===== src/rtl/if_fetch_queue.sv =====
// Instruction fetch front end: owns the fetch PC, issues single-outstanding word reads, buffers {pc, instr} in a DEPTH-entry queue.
// Latency: request 1 cycle after enable/redirect; pushed word reaches the queue head 1 cycle after its ack edge (no bypass).
// Backpressure: consumer stalls via instr_ready_i; fetch stops issuing when the queue would be full; redirect flushes everything.
module if_fetch_queue #(
  parameter int          DEPTH    = 4,
  parameter logic [31:0] RESET_PC = 32'h0
) (
  input  logic        clk_i,
  input  logic        rst_i,
  input  logic        start_i,
  output logic        imem_req_o,
  output logic [31:0] imem_addr_o,
  input  logic        imem_ack_i,
  input  logic [31:0] imem_instr_i,
  input  logic        redirect_i,
  input  logic [31:0] redirect_pc_i,
  output logic        instr_valid_o,
  output logic [31:0] instr_o,
  output logic [31:0] instr_pc_o,
  input  logic        instr_ready_i
);

  localparam int             AW      = $clog2(DEPTH);
  localparam logic [AW:0]    DEPTH_C = (AW+1)'(DEPTH);
  localparam logic [AW-1:0]  PTR_ONE = (AW)'(1);

  typedef enum logic [1:0] {S_IDLE, S_WAIT, S_DROP} state_t;

  state_t        r_state, w_state_nxt;
  logic [31:0]   r_fetch_pc, w_fetch_pc_nxt;
  logic [31:0]   r_pend_pc, w_pend_pc_nxt;
  logic [63:0]   r_mem [DEPTH];
  logic [AW-1:0] r_rd_ptr, r_wr_ptr;
  logic [AW:0]   r_count;
  logic [AW:0]   w_count_nxt;
  logic [AW:0]   w_push_ext, w_pop_ext;
  logic [31:0]   w_redir_pc;
  logic          w_push, w_pop, w_can_issue;

  // Redirect targets are always word aligned.
  assign w_redir_pc = redirect_pc_i & 32'hFFFF_FFFC;

  assign imem_addr_o   = r_fetch_pc;
  assign imem_req_o    = (r_state == S_WAIT) || (r_state == S_DROP);
  assign instr_valid_o = (r_count != '0);
  assign instr_o       = r_mem[r_rd_ptr][31:0];
  assign instr_pc_o    = r_mem[r_rd_ptr][63:32];

  // A redirect suppresses both queue operations; the flush takes priority.
  assign w_push      = (r_state == S_WAIT) && imem_ack_i && !redirect_i;
  assign w_pop       = instr_valid_o && instr_ready_i && !redirect_i;
  assign w_push_ext  = {{AW{1'b0}}, w_push};
  assign w_pop_ext   = {{AW{1'b0}}, w_pop};
  assign w_count_nxt = r_count + w_push_ext - w_pop_ext;
  // Only one request is ever in flight, so checking the post-update count is enough to avoid overflow.
  assign w_can_issue = start_i && (w_count_nxt < DEPTH_C);

  // Fetch FSM next-state and fetch/pending PC updates.
  always_comb begin
    w_state_nxt    = r_state;
    w_fetch_pc_nxt = r_fetch_pc;
    w_pend_pc_nxt  = r_pend_pc;
    case (r_state)
      S_IDLE: begin
        if (redirect_i) begin
          w_fetch_pc_nxt = w_redir_pc;
        end else if (w_can_issue) begin
          w_state_nxt = S_WAIT;
        end
      end
      S_WAIT: begin
        if (redirect_i) begin
          if (imem_ack_i) begin
            w_fetch_pc_nxt = w_redir_pc;
            w_state_nxt    = S_IDLE;
          end else begin
            // Request cannot be withdrawn: keep the address, remember the target.
            w_pend_pc_nxt = w_redir_pc;
            w_state_nxt   = S_DROP;
          end
        end else if (imem_ack_i) begin
          w_fetch_pc_nxt = r_fetch_pc + 32'd4;
          w_state_nxt    = w_can_issue ? S_WAIT : S_IDLE;
        end
      end
      S_DROP: begin
        if (redirect_i) begin
          w_pend_pc_nxt = w_redir_pc;
        end
        if (imem_ack_i) begin
          // The newest redirect target wins, even one arriving with the ack.
          w_fetch_pc_nxt = redirect_i ? w_redir_pc : r_pend_pc;
          w_state_nxt    = S_IDLE;
        end
      end
      default: begin
        w_state_nxt = S_IDLE;
      end
    endcase
  end

  // FSM state and PC registers.
  always_ff @(posedge clk_i or negedge rst_i) begin
    if (!rst_i) begin
      r_state    <= S_IDLE;
      r_fetch_pc <= RESET_PC;
      r_pend_pc  <= RESET_PC;
    end else begin
      r_state    <= w_state_nxt;
      r_fetch_pc <= w_fetch_pc_nxt;
      r_pend_pc  <= w_pend_pc_nxt;
    end
  end

  // Queue pointers and occupancy; redirect flushes in the same edge.
  always_ff @(posedge clk_i or negedge rst_i) begin
    if (!rst_i) begin
      r_rd_ptr <= '0;
      r_wr_ptr <= '0;
      r_count  <= '0;
    end else if (redirect_i) begin
      r_rd_ptr <= '0;
      r_wr_ptr <= '0;
      r_count  <= '0;
    end else begin
      if (w_push) r_wr_ptr <= r_wr_ptr + PTR_ONE;
      if (w_pop)  r_rd_ptr <= r_rd_ptr + PTR_ONE;
      r_count <= w_count_nxt;
    end
  end

  // Queue storage: {pc, instr} written at the tail on each accepted response.
  always_ff @(posedge clk_i or negedge rst_i) begin
    if (!rst_i) begin
      for (int i = 0; i < DEPTH; i++) begin
        r_mem[i] <= '0;
      end
    end else if (w_push) begin
      r_mem[r_wr_ptr] <= {r_fetch_pc, imem_instr_i};
    end
  end

endmodule


===== config.mk =====
export PLATFORM = ihp-sg13g2
export DESIGN_NAME = if_fetch_queue
export DESIGN_NICKNAME = d
export VERILOG_FILES = /design/src/rtl/if_fetch_queue.sv
export SDC_FILE = /design/constraint.sdc
export NUM_CORES = 1
export LEC_CHECK = 0
export ABC_CLOCK_PERIOD_IN_PS = 1800
export BUFFER_PORTS_ARGS = -buffer_cell sg13g2_buf_1
export CAP_MARGIN = 40
export CORE_MARGIN = 20
export CORE_UTILIZATION = 40
export CTS_CLUSTER_SIZE = 7
export DETAILED_ROUTE_END_ITERATION = 8
export GPL_ROUTABILITY_DRIVEN = 0
export PLACE_DENSITY = 0.63
export SYNTH_ARGS = -nofsm -noshare
export SYNTH_HDL_FRONTEND = slang
export SYNTH_SLANG_ARGS = --single-unit

===== constraint.sdc =====
create_clock -name clk_i -period 1.8 [get_ports clk_i]
set_input_delay 0.27 -clock clk_i [delete_from_list [all_inputs] [get_ports clk_i]]
set_output_delay 0.27 -clock clk_i [all_outputs]
set_load 0.02 [all_outputs]

==> impl_metrics.ini, run 1 <==
[clock_tree]
cts_root_buf = buf_8
cts.sinks = 329
cts_inserted_buffers = 56
clock_path_buffers = 3
cts_tree = done
cts_hold_buf = 0
clock_latency_ns = 0.33
clk_pin_slew_worst_paths_ns = 0.03
h-tree-depth = 3

[pwr]
p_leak_uw = 2.52
p_per_area_nw_per_um2 = 646
peakVddDrop_uv = 6820

[detailed_routing]
drcViolationCount = 0
via_count = 10100
wirelength_mm = 53.8
drtIter0Drc = 390
routedWlPerCell_um = 36.1
ant_nets = 0
dr.pass1.iters = 4
vias_per_cell = 6.80

[yosys]
synth_top_area_share_pct = 57.5
netlist_area_um2 = 28000
ys_seq_elements = 329
syn_nets = 1228
ys_seq_area_share_pct = 57.5
netlist_instances = 1158
synthTopCellsByArea = dfrbpq_1 57%, mux2_1 16%, mux4_1 8.7%
synth_cell_types = 36
avgSynthCellArea_um2 = 24.2
yosysTopAreaCell = dfrbpq_1
ys.warnings.count = 1

[placement]
dp_slack_ns = 0.130
placement.io_buffers = 165
dp_hpwl_mm = 41.5
dpl_cell_area_um2 = 29700

[die]
start_util_pct = 40.6
well_tap_count = 0
die_area_um2 = 92900
io_pins = 168
placementRows = 69
die_h_um = 305
core_um2 = 69000
die_x_um = 305

[critical_path]
worstPathMaxFanout = 6
timing.rr.start = r_state[0]$_DFFE_PN0P_
cpMaxStageDelayCell = a221oi_1
endpoint_kind = flop
r2r_slack_ns = 0.14
arrival_ns = 1.85
crit_path_max_incr_delay_ns = 0.32
r2r_cells = 7
start_kind = flop
crit_path_cell_trace = nor2b_2 > nand3_1 > buf_1 > or2_1 > a221oi_1 > a22oi_1 > nor3_1
r2r_end = r_state[0]$_DFFE_PN0P_
criticalPathCategory = reg2reg
cp_top_family = simple AND/OR/NAND/NOR gates
worst-path-buf-inv = 1
cp.required_ns = 1.99

[grt]
grt_overflow_total = 0
antenna_found_initial = 0
grt_pass1_wl_mm = 82.3
first_global_vias = 11100
grt_usage_pct = 7.54
grt_max_degree = 9

[sta]
final.setup.tns_ns = 0
min_period_ns = 1.66
max_freq_mhz = 601
setup_viol = 0
fin_skew_ns = 0.0105
rsz0062_at_grt = no
worst_hold_slack_ns = 0.143
fin_ws_ns = 0.137
relSlewSlack_pct = 86.5
slew_violations = 0
period_share_pct = 92.4
drv_fanout = 0
hold_violations = 0
worst_pin_slew_ns = 0.339

[run_status]
status = finished, final reports clean

[layout]
final_area_um2 = 32100
drive_above_1_share_pct = 8.13
mostFrequentLayoutCell = buf_1
nFillCells = 3835
area_delta_synth_final_pct = 14.6
nets = 1560
diodes = 0
final_cell_mix = 330 x buf_1, 329 x dfrbpq_1, 244 x mux2_1

[run]
maxCapViolCount = 0

[worst_hold_path]
hold_path.class = in2reg
worstHoldEndpoint = r_state[0]$_DFFE_PN0P_
min_path_cells = 3
min-delay-start = start_i
-- registers in the layout, indices dropped and copies added (netlist names) --
register	count
r_mem	256
r_count	3
r_state	2
r_pend_pc	32
imem_addr_o	32
r_rd_ptr	2
r_wr_ptr	2
-- routing by layer --
layer   track usage [%]  up-vias  routed length, um
Metal5                0        -                  0
Metal4           0.0229        0                888
Metal3             12.9      129              25800
Metal2             17.7     4795              27100
Metal1                -     5197                  -
-- tightest hold or removal path, delay by kind of cell --
family                 cells  cell delay (ns)
AND/OR/NAND/NOR            1             0.05
AO/OA/AOI/OAI              1             0.07
buffers and inverters      1             0.05
-- worst max path at each step --
stage                                from                          end  slack, ns  cells after the start
3_5_place_dp   imem_addr_o[3]$_DFFE_PN0P_  imem_addr_o[22]$_DFFE_PN0P_       0.13                      7
4_1_cts           r_rd_ptr[0]$_DFFE_PN0P_               instr_pc_o[19]       0.05                      4
2_1_floorplan  imem_addr_o[5]$_DFFE_PN0P_  imem_addr_o[30]$_DFFE_PN0P_       0.31                     10
6_report           r_state[0]$_DFFE_PN0P_       r_state[0]$_DFFE_PN0P_       0.14                      7
5_1_grt            r_state[0]$_DFFE_PN0P_       r_mem[109]$_DFFE_PN0P_       0.01                      8
3_3_place_gp       r_state[0]$_DFFE_PN0P_        r_mem[89]$_DFFE_PN0P_       0.20                      8
-- synth_stat cells, drive strengths merged --
library cell and number:
or2 4, or3 1, nor2b 4, a21oi 57, a221oi 6, dfrbpq 329, nor3 14, buf 102
nand2b 9, xnor2 3, xor2 7, nor4 6, and2 10, and3 4, nand4 7, nor2 25
nand3 20, a22oi 18, and4 5, o21ai 93, mux2 248, mux4 64, nand2 75, inv 32
nand3b 2, a21o 13
-- final cells by class --
class	count	area, um2	share of cell area [%]
clock buffer	57	2390	7.44
inverter	32	181	0.565
multi-input combinational	695	10500	32.8
sequential	329	16100	50.2
timing repair buffer	376	2910	9.06
-- what timing repair did --
item | CTS | global route
setup endpoints to repair | 0 | 5
setup buffers | 0 | 1
resized for setup | 0 | 1
-- logic make-up (layout without fill, tap and decap cells) --
logic type	after synthesis	count (layout)	share of synthesized area (%)
AND/OR/NAND/NOR	186	186	5.81
XOR/XNOR	10	10	0.518
flip-flops	329	329	57.5
multiplexers	312	312	24.8
AO/OA/AOI/OAI	187	187	6.45
buffers and inverters	134	465	4.95
-- metrics by stage --
step | power [uW] | cells | utilization [%]
floorplan | 13500 | 1158 | -
global placement | 14400 | 1431 | 43.1
detailed placement | 14500 | 1431 | 43.1
CTS | 20900 | 1488 | 46.6
global route | 21400 | 1489 | 46.6
finish | 20700 | 1489 | 46.6
-- report_power, final --
group / switching [uW] / total (uW) / internal, uW
combinational: 1370 / 2620 / 1240
clock: 2180 / 6390 / 4220
sequential: 415 / 11700 / 11300
total: 3970 / 20700 / 16800
Power figures use the tool's default switching activity.
==> run 2, diff against run 1 <==
--- a/config.mk
+++ b/config.mk
@@ -8,8 +8,10 @@
 export ABC_CLOCK_PERIOD_IN_PS = 1800
 export BUFFER_PORTS_ARGS = -buffer_cell sg13g2_buf_1
 export CAP_MARGIN = 40
+export CORE_ASPECT_RATIO = 0.8
 export CORE_MARGIN = 20
 export CORE_UTILIZATION = 40
+export CTS_CLUSTER_DIAMETER = 150
 export CTS_CLUSTER_SIZE = 7
 export DETAILED_ROUTE_END_ITERATION = 8
 export GPL_ROUTABILITY_DRIVEN = 0
==> impl_metrics.ini, run 2 (same netlist as run 1, synthesis figures left out) <==
[layout]
regArea_um2 = 16100
drive_above_1_share_pct = 8.14
area_delta_synth_final_pct = 15.3
final_cell_mix = 329 x dfrbpq_1, 327 x buf_1, 244 x mux2_1
mostFrequentLayoutCell = dfrbpq_1
fin_cells = 1486
nFillCells = 3708
largest_register_ff_count = 256
nets = 1557
multi_input_area_um2 = 10500
diodes = 0
post-route-util_pct = 47.4
regMostFlops = r_mem

[critical_path]
criticalPathCategory = reg2reg
worstPathMaxFanout = 8
arrival_ns = 1.79
endpoint_kind = flop
cp_num_cells = 8
crit_path_max_incr_delay_ns = 0.24
timing.rr.start = r_state[0]$_DFFE_PN0P_
r2r_end = r_mem[171]$_DFFE_PN0P_
start_kind = flop
cp.required_ns = 1.95
worst-path-buf-inv = 2
r2r_cells = 8
r2r_slack_ns = 0.16
cpMaxStageDelayCell = dfrbpq_1
crit_path_cell_trace = nor2b_2 > nand2_1 > nor2_2 > nand2_1 > nor2_1 > buf_1 > buf_1 > mux2_1
cp_top_family = simple AND/OR/NAND/NOR gates

[clock_tree]
clock_latency_ns = 0.27
cts_hold_buf = 0
clk_pin_slew_worst_paths_ns = 0.03
cts_tree = done
cts.sinks = 329
cts_root_buf = buf_16
h-tree-depth = 3
clock_path_buffers = 3
cts_inserted_buffers = 56
cts_setup_buffers = 0
ctsResizeCount = 0

[sta]
relSlewSlack_pct = 85.0
max_freq_mhz = 611
slew_violations = 0
drv_fanout = 0
final.setup.tns_ns = 0
hold_violations = 0
fin_skew_ns = 0.00688
worst_pin_slew_ns = 0.375
period_share_pct = 90.9
fin_ws_ns = 0.164
rsz0062_at_grt = no
setup_viol = 0
min_period_ns = 1.64

[detailed_routing]
dr.pass1.iters = 4
metal2_length_mm = 26.6
routedWlPerCell_um = 37.0
via_count = 9972
ant_nets = 0
wl_metal4_um = 570
drcViolationCount = 0
vias_per_cell = 6.71
route.metal3.wl_mm = 27.9
drtIter0Drc = 330
wirelength_mm = 55.0

[grt]
grt_usage_pct = 7.68
grt_pass1_wl_mm = 83.6
antenna_found_initial = 0
grt_max_degree = 9
grt_overflow_total = 0
first_global_vias = 11300

[pwr]
clkPwrFrac_pct = 32.3
p_per_area_nw_per_um2 = 657
internal_power_uw = 17200
seq_power_share_pct = 55.3
peakVddDrop_uv = 13700
p_switching_uw = 4060
p_leak_uw = 2.48
combPwrFrac_pct = 12.4
p_total_uw = 21200
p_sw_share_pct = 19.1

[die]
core_um2 = 68200
die_area_um2 = 93000
die_x_um = 336
placementRows = 61
io_pins = 168
die_h_um = 277
start_util_pct = 41.1
well_tap_count = 0

[run_status]
status = finished, final reports clean

[worst_hold_path]
min-delay-start = redirect_pc_i[21]
min_path_cells = 2
hold_path.class = in2reg
worstHoldEndpoint = r_pend_pc[21]$_DFFE_PN0P_

[placement]
placement.io_buffers = 165
dpl.cell_count = 1429
dp_slack_ns = 0.162
dp_hpwl_mm = 42.7

[run]
maxCapViolCount = 0
[run 2: final cells by class]
| class | count | area share (%) |
|---|---|---|
| Inverter | 32 | 0.562 |
| Sequential cell | 329 | 49.9 |
| Clock buffer | 57 | 8.00 |
| Timing Repair Buffer | 373 | 8.97 |
| Multi-Input combinational cell | 695 | 32.6 |
[run 2: worst max-delay path by stage]
stage	start	endpoint	slack [ns]
2_1_floorplan	imem_addr_o[5]$_DFFE_PN0P_	imem_addr_o[30]$_DFFE_PN0P_	0.31
3_3_place_gp	imem_addr_o[10]$_DFFE_PN0P_	imem_addr_o[28]$_DFFE_PN0P_	0.21
3_5_place_dp	r_state[0]$_DFFE_PN0P_	r_mem[171]$_DFFE_PN0P_	0.16
4_1_cts	r_rd_ptr[1]$_DFFE_PN0P_	instr_pc_o[17]	0.10
5_1_grt	r_state[0]$_DFFE_PN0P_	r_mem[173]$_DFFE_PN0P_	0.01
6_report	r_state[0]$_DFFE_PN0P_	r_mem[171]$_DFFE_PN0P_	0.16
[run 2: routing by layer]
metal   part of all wire, %  track usage [%]  vias to the layer above
Metal1                    -                -                     5194
Metal2                   48             16.7                     4685
Metal3                   51             14.2                       93
Metal4                  1.0                0                        0
Metal5                    0                0                        -
[run 2: power by group through the flow]
stage                     clock [uW]  sequential [uW]  combinational, uW
after floorplan                    0            11700               1770
after global placement             0            11800               2650
after detailed placement           0            11800               2670
after CTS                       6900            11700               2690
after global routing            7160            11800               2890
final                           6860            11700               2620
[run 2: per-stage QoR]
step	hold slack (ns)	area [um2]
3_3_place_gp	0.264	29700
4_1_cts	0.167	32300
2_1_floorplan	0.255	28000
3_5_place_dp	0.265	29700
5_1_grt	0.170	32300
6_report	0.205	32300
==> run 3, diff against run 2 <==
==> config.mk (replaced) <==
export PLATFORM = ihp-sg13g2
export DESIGN_NAME = if_fetch_queue
export DESIGN_NICKNAME = d
export VERILOG_FILES = /design/src/rtl/if_fetch_queue.sv
export SDC_FILE = /design/constraint.sdc
export NUM_CORES = 1
export LEC_CHECK = 0
export ABC_CLOCK_PERIOD_IN_PS = 1900
export CAP_MARGIN = 40
export CORE_ASPECT_RATIO = 0.8
export CORE_MARGIN = 20
export CORE_UTILIZATION = 40
export CTS_CLUSTER_DIAMETER = 150
export CTS_CLUSTER_SIZE = 7
export DETAILED_ROUTE_END_ITERATION = 8
export DONT_BUFFER_PORTS = 1
export GPL_ROUTABILITY_DRIVEN = 0
export PLACE_DENSITY = 0.6
export SYNTH_ARGS = -nofsm -noshare
export SYNTH_HDL_FRONTEND = slang
export SYNTH_SLANG_ARGS = --single-unit
==> constraint.sdc (replaced) <==
create_clock -name clk_i -period 1.9 [get_ports clk_i]
set_input_delay 0.285 -clock clk_i [delete_from_list [all_inputs] [get_ports clk_i]]
set_output_delay 0.285 -clock clk_i [all_outputs]
set_load 0.02 [all_outputs]
==> impl_metrics.ini, run 3 (same netlist as run 1, synthesis figures left out) <==
[critical_path]
worstPathMaxFanout = 8
cp.required_ns = 2.05
cpMaxStageDelayCell = nand4_1
crit_path_cell_trace = and4_1 > nand4_1 > nor4_2 > buf_1 > and3_1 > o21ai_1 > a21oi_1
criticalPathCategory = reg2reg
endpoint_kind = flop
cp_top_family = simple AND/OR/NAND/NOR gates
arrival_ns = 1.82
start_kind = flop
worst-path-buf-inv = 1
crit_path_max_incr_delay_ns = 0.29

[placement]
placement.io_buffers = 0
dpl.cell_count = 1195
dp_slack_ns = 0.241
dp_hpwl_mm = 38.5

[run]
maxCapViolCount = 0

[layout]
diodes = 0
fin_cells = 1252
post-route-util_pct = 44.8
final_cell_mix = 329 x dfrbpq_1, 244 x mux2_1, 102 x buf_1
largest_register_ff_count = 256
nets = 1323
regMostFlops = r_mem
drive_above_1_share_pct = 8.95
area_delta_synth_final_pct = 9.02
nFillCells = 3745
mostFrequentLayoutCell = dfrbpq_1

[clock_tree]
clock_path_buffers = 3
cts_inserted_buffers = 56
clock_latency_ns = 0.27
cts.sinks = 329
clk_pin_slew_worst_paths_ns = 0.02
cts_root_buf = buf_16
h-tree-depth = 3
ctsResizeCount = 0
cts_hold_buf = 0
cts_setup_buffers = 0
cts_tree = done

[detailed_routing]
dr.max_layer_used = Metal4
drcViolationCount = 0
wl_metal4_um = 807
drtIter0Drc = 439
vias_per_cell = 7.43
metal2_length_mm = 25.6
via_count = 9306
wirelength_mm = 53.4
ant_nets = 0
route.metal3.wl_mm = 27.0
dr.pass1.iters = 4
routedWlPerCell_um = 42.6

[grt]
first_global_vias = 10300
grt_max_degree = 330
grt_overflow_total = 0
grt_pass1_wl_mm = 79.4
antenna_found_initial = 0
grt_usage_pct = 7.43

[die]
io_pins = 168
start_util_pct = 41.1
placementRows = 61
well_tap_count = 0
core_um2 = 68200
die_h_um = 277
die_x_um = 336
die_area_um2 = 93000

[sta]
final.setup.tns_ns = 0
fin_skew_ns = 0.00623
max_freq_mhz = 599
period_share_pct = 87.9
hold_violations = 0
relSlewSlack_pct = 74.7
rsz0062_at_grt = no
worst_pin_slew_ns = 0.634
setup_viol = 0
min_period_ns = 1.67
fin_ws_ns = 0.230
drv_fanout = 0
slew_violations = 0

[pwr]
p_leak_uw = 2.58
p_total_uw = 19800
peakVddDrop_uv = 9950
p_per_area_nw_per_um2 = 646

[worst_hold_path]
hold_path.class = in2reg

[run_status]
status = finished, final reports clean
[run 3: changes by cell type in the layout (fill, tap and decap cells not counted)]
cell   previous run  this run
buf_1           327       102
buf_2            36        27
buf_4             4         8
buf_8             6         2
[run 3: stage by stage]
step	instance area [um2]	hold slack (ns)
after global placement	28000	0.264
after global routing	30600	0.0451
final	30600	0.0714
after CTS	30600	0.0365
after floorplan	28000	0.255
after detailed placement	28000	0.266
[run 3: area by class of cell]
cell class	count	area (um2)	share of cell area [%]
flip-flops and latches	329	16100	52.7
multi-input cells	695	10500	34.4
clock buffers	57	2590	8.46
repair buffers	139	1150	3.76
inverters	32	181	0.594
[run 3: worst paths after layout]
| path | startpoint | endpoint | slack, ns | depth (start not counted) |
|---|---|---|---|---|
| max reg2reg | imem_addr_o[3]$_DFFE_PN0P_ | imem_addr_o[28]$_DFFE_PN0P_ | 0.23 | 7 |
| min reg2reg | r_pend_pc[1]$_DFFE_PN0P_ | r_pend_pc[1]$_DFFE_PN0P_ | 0.27 | 1 |
| max | imem_addr_o[3]$_DFFE_PN0P_ | imem_addr_o[28]$_DFFE_PN0P_ | 0.23 | 7 |
| min in group asynchronous | rst_i | r_mem[253]$_DFFE_PN0P_ | 0.14 | 0 |
| min | redirect_i | r_count[0]$_DFF_PN0_ | 0.07 | 1 |
| max in group asynchronous | rst_i | r_mem[138]$_DFFE_PN0P_ | 1.28 | 0 |
[run 3: power breakdown]
part | switching [uW] | internal (uW)
sequential | 407 | 10700
combinational | 1090 | 1000
clock | 2170 | 4360
[run 3: routing by layer]
metal | track usage [%] | up-vias
Metal1 | - | 4711
Metal2 | 16.3 | 4477
Metal3 | 13.6 | 118
Metal5 | 0 | -
Metal4 | 0.00457 | 0
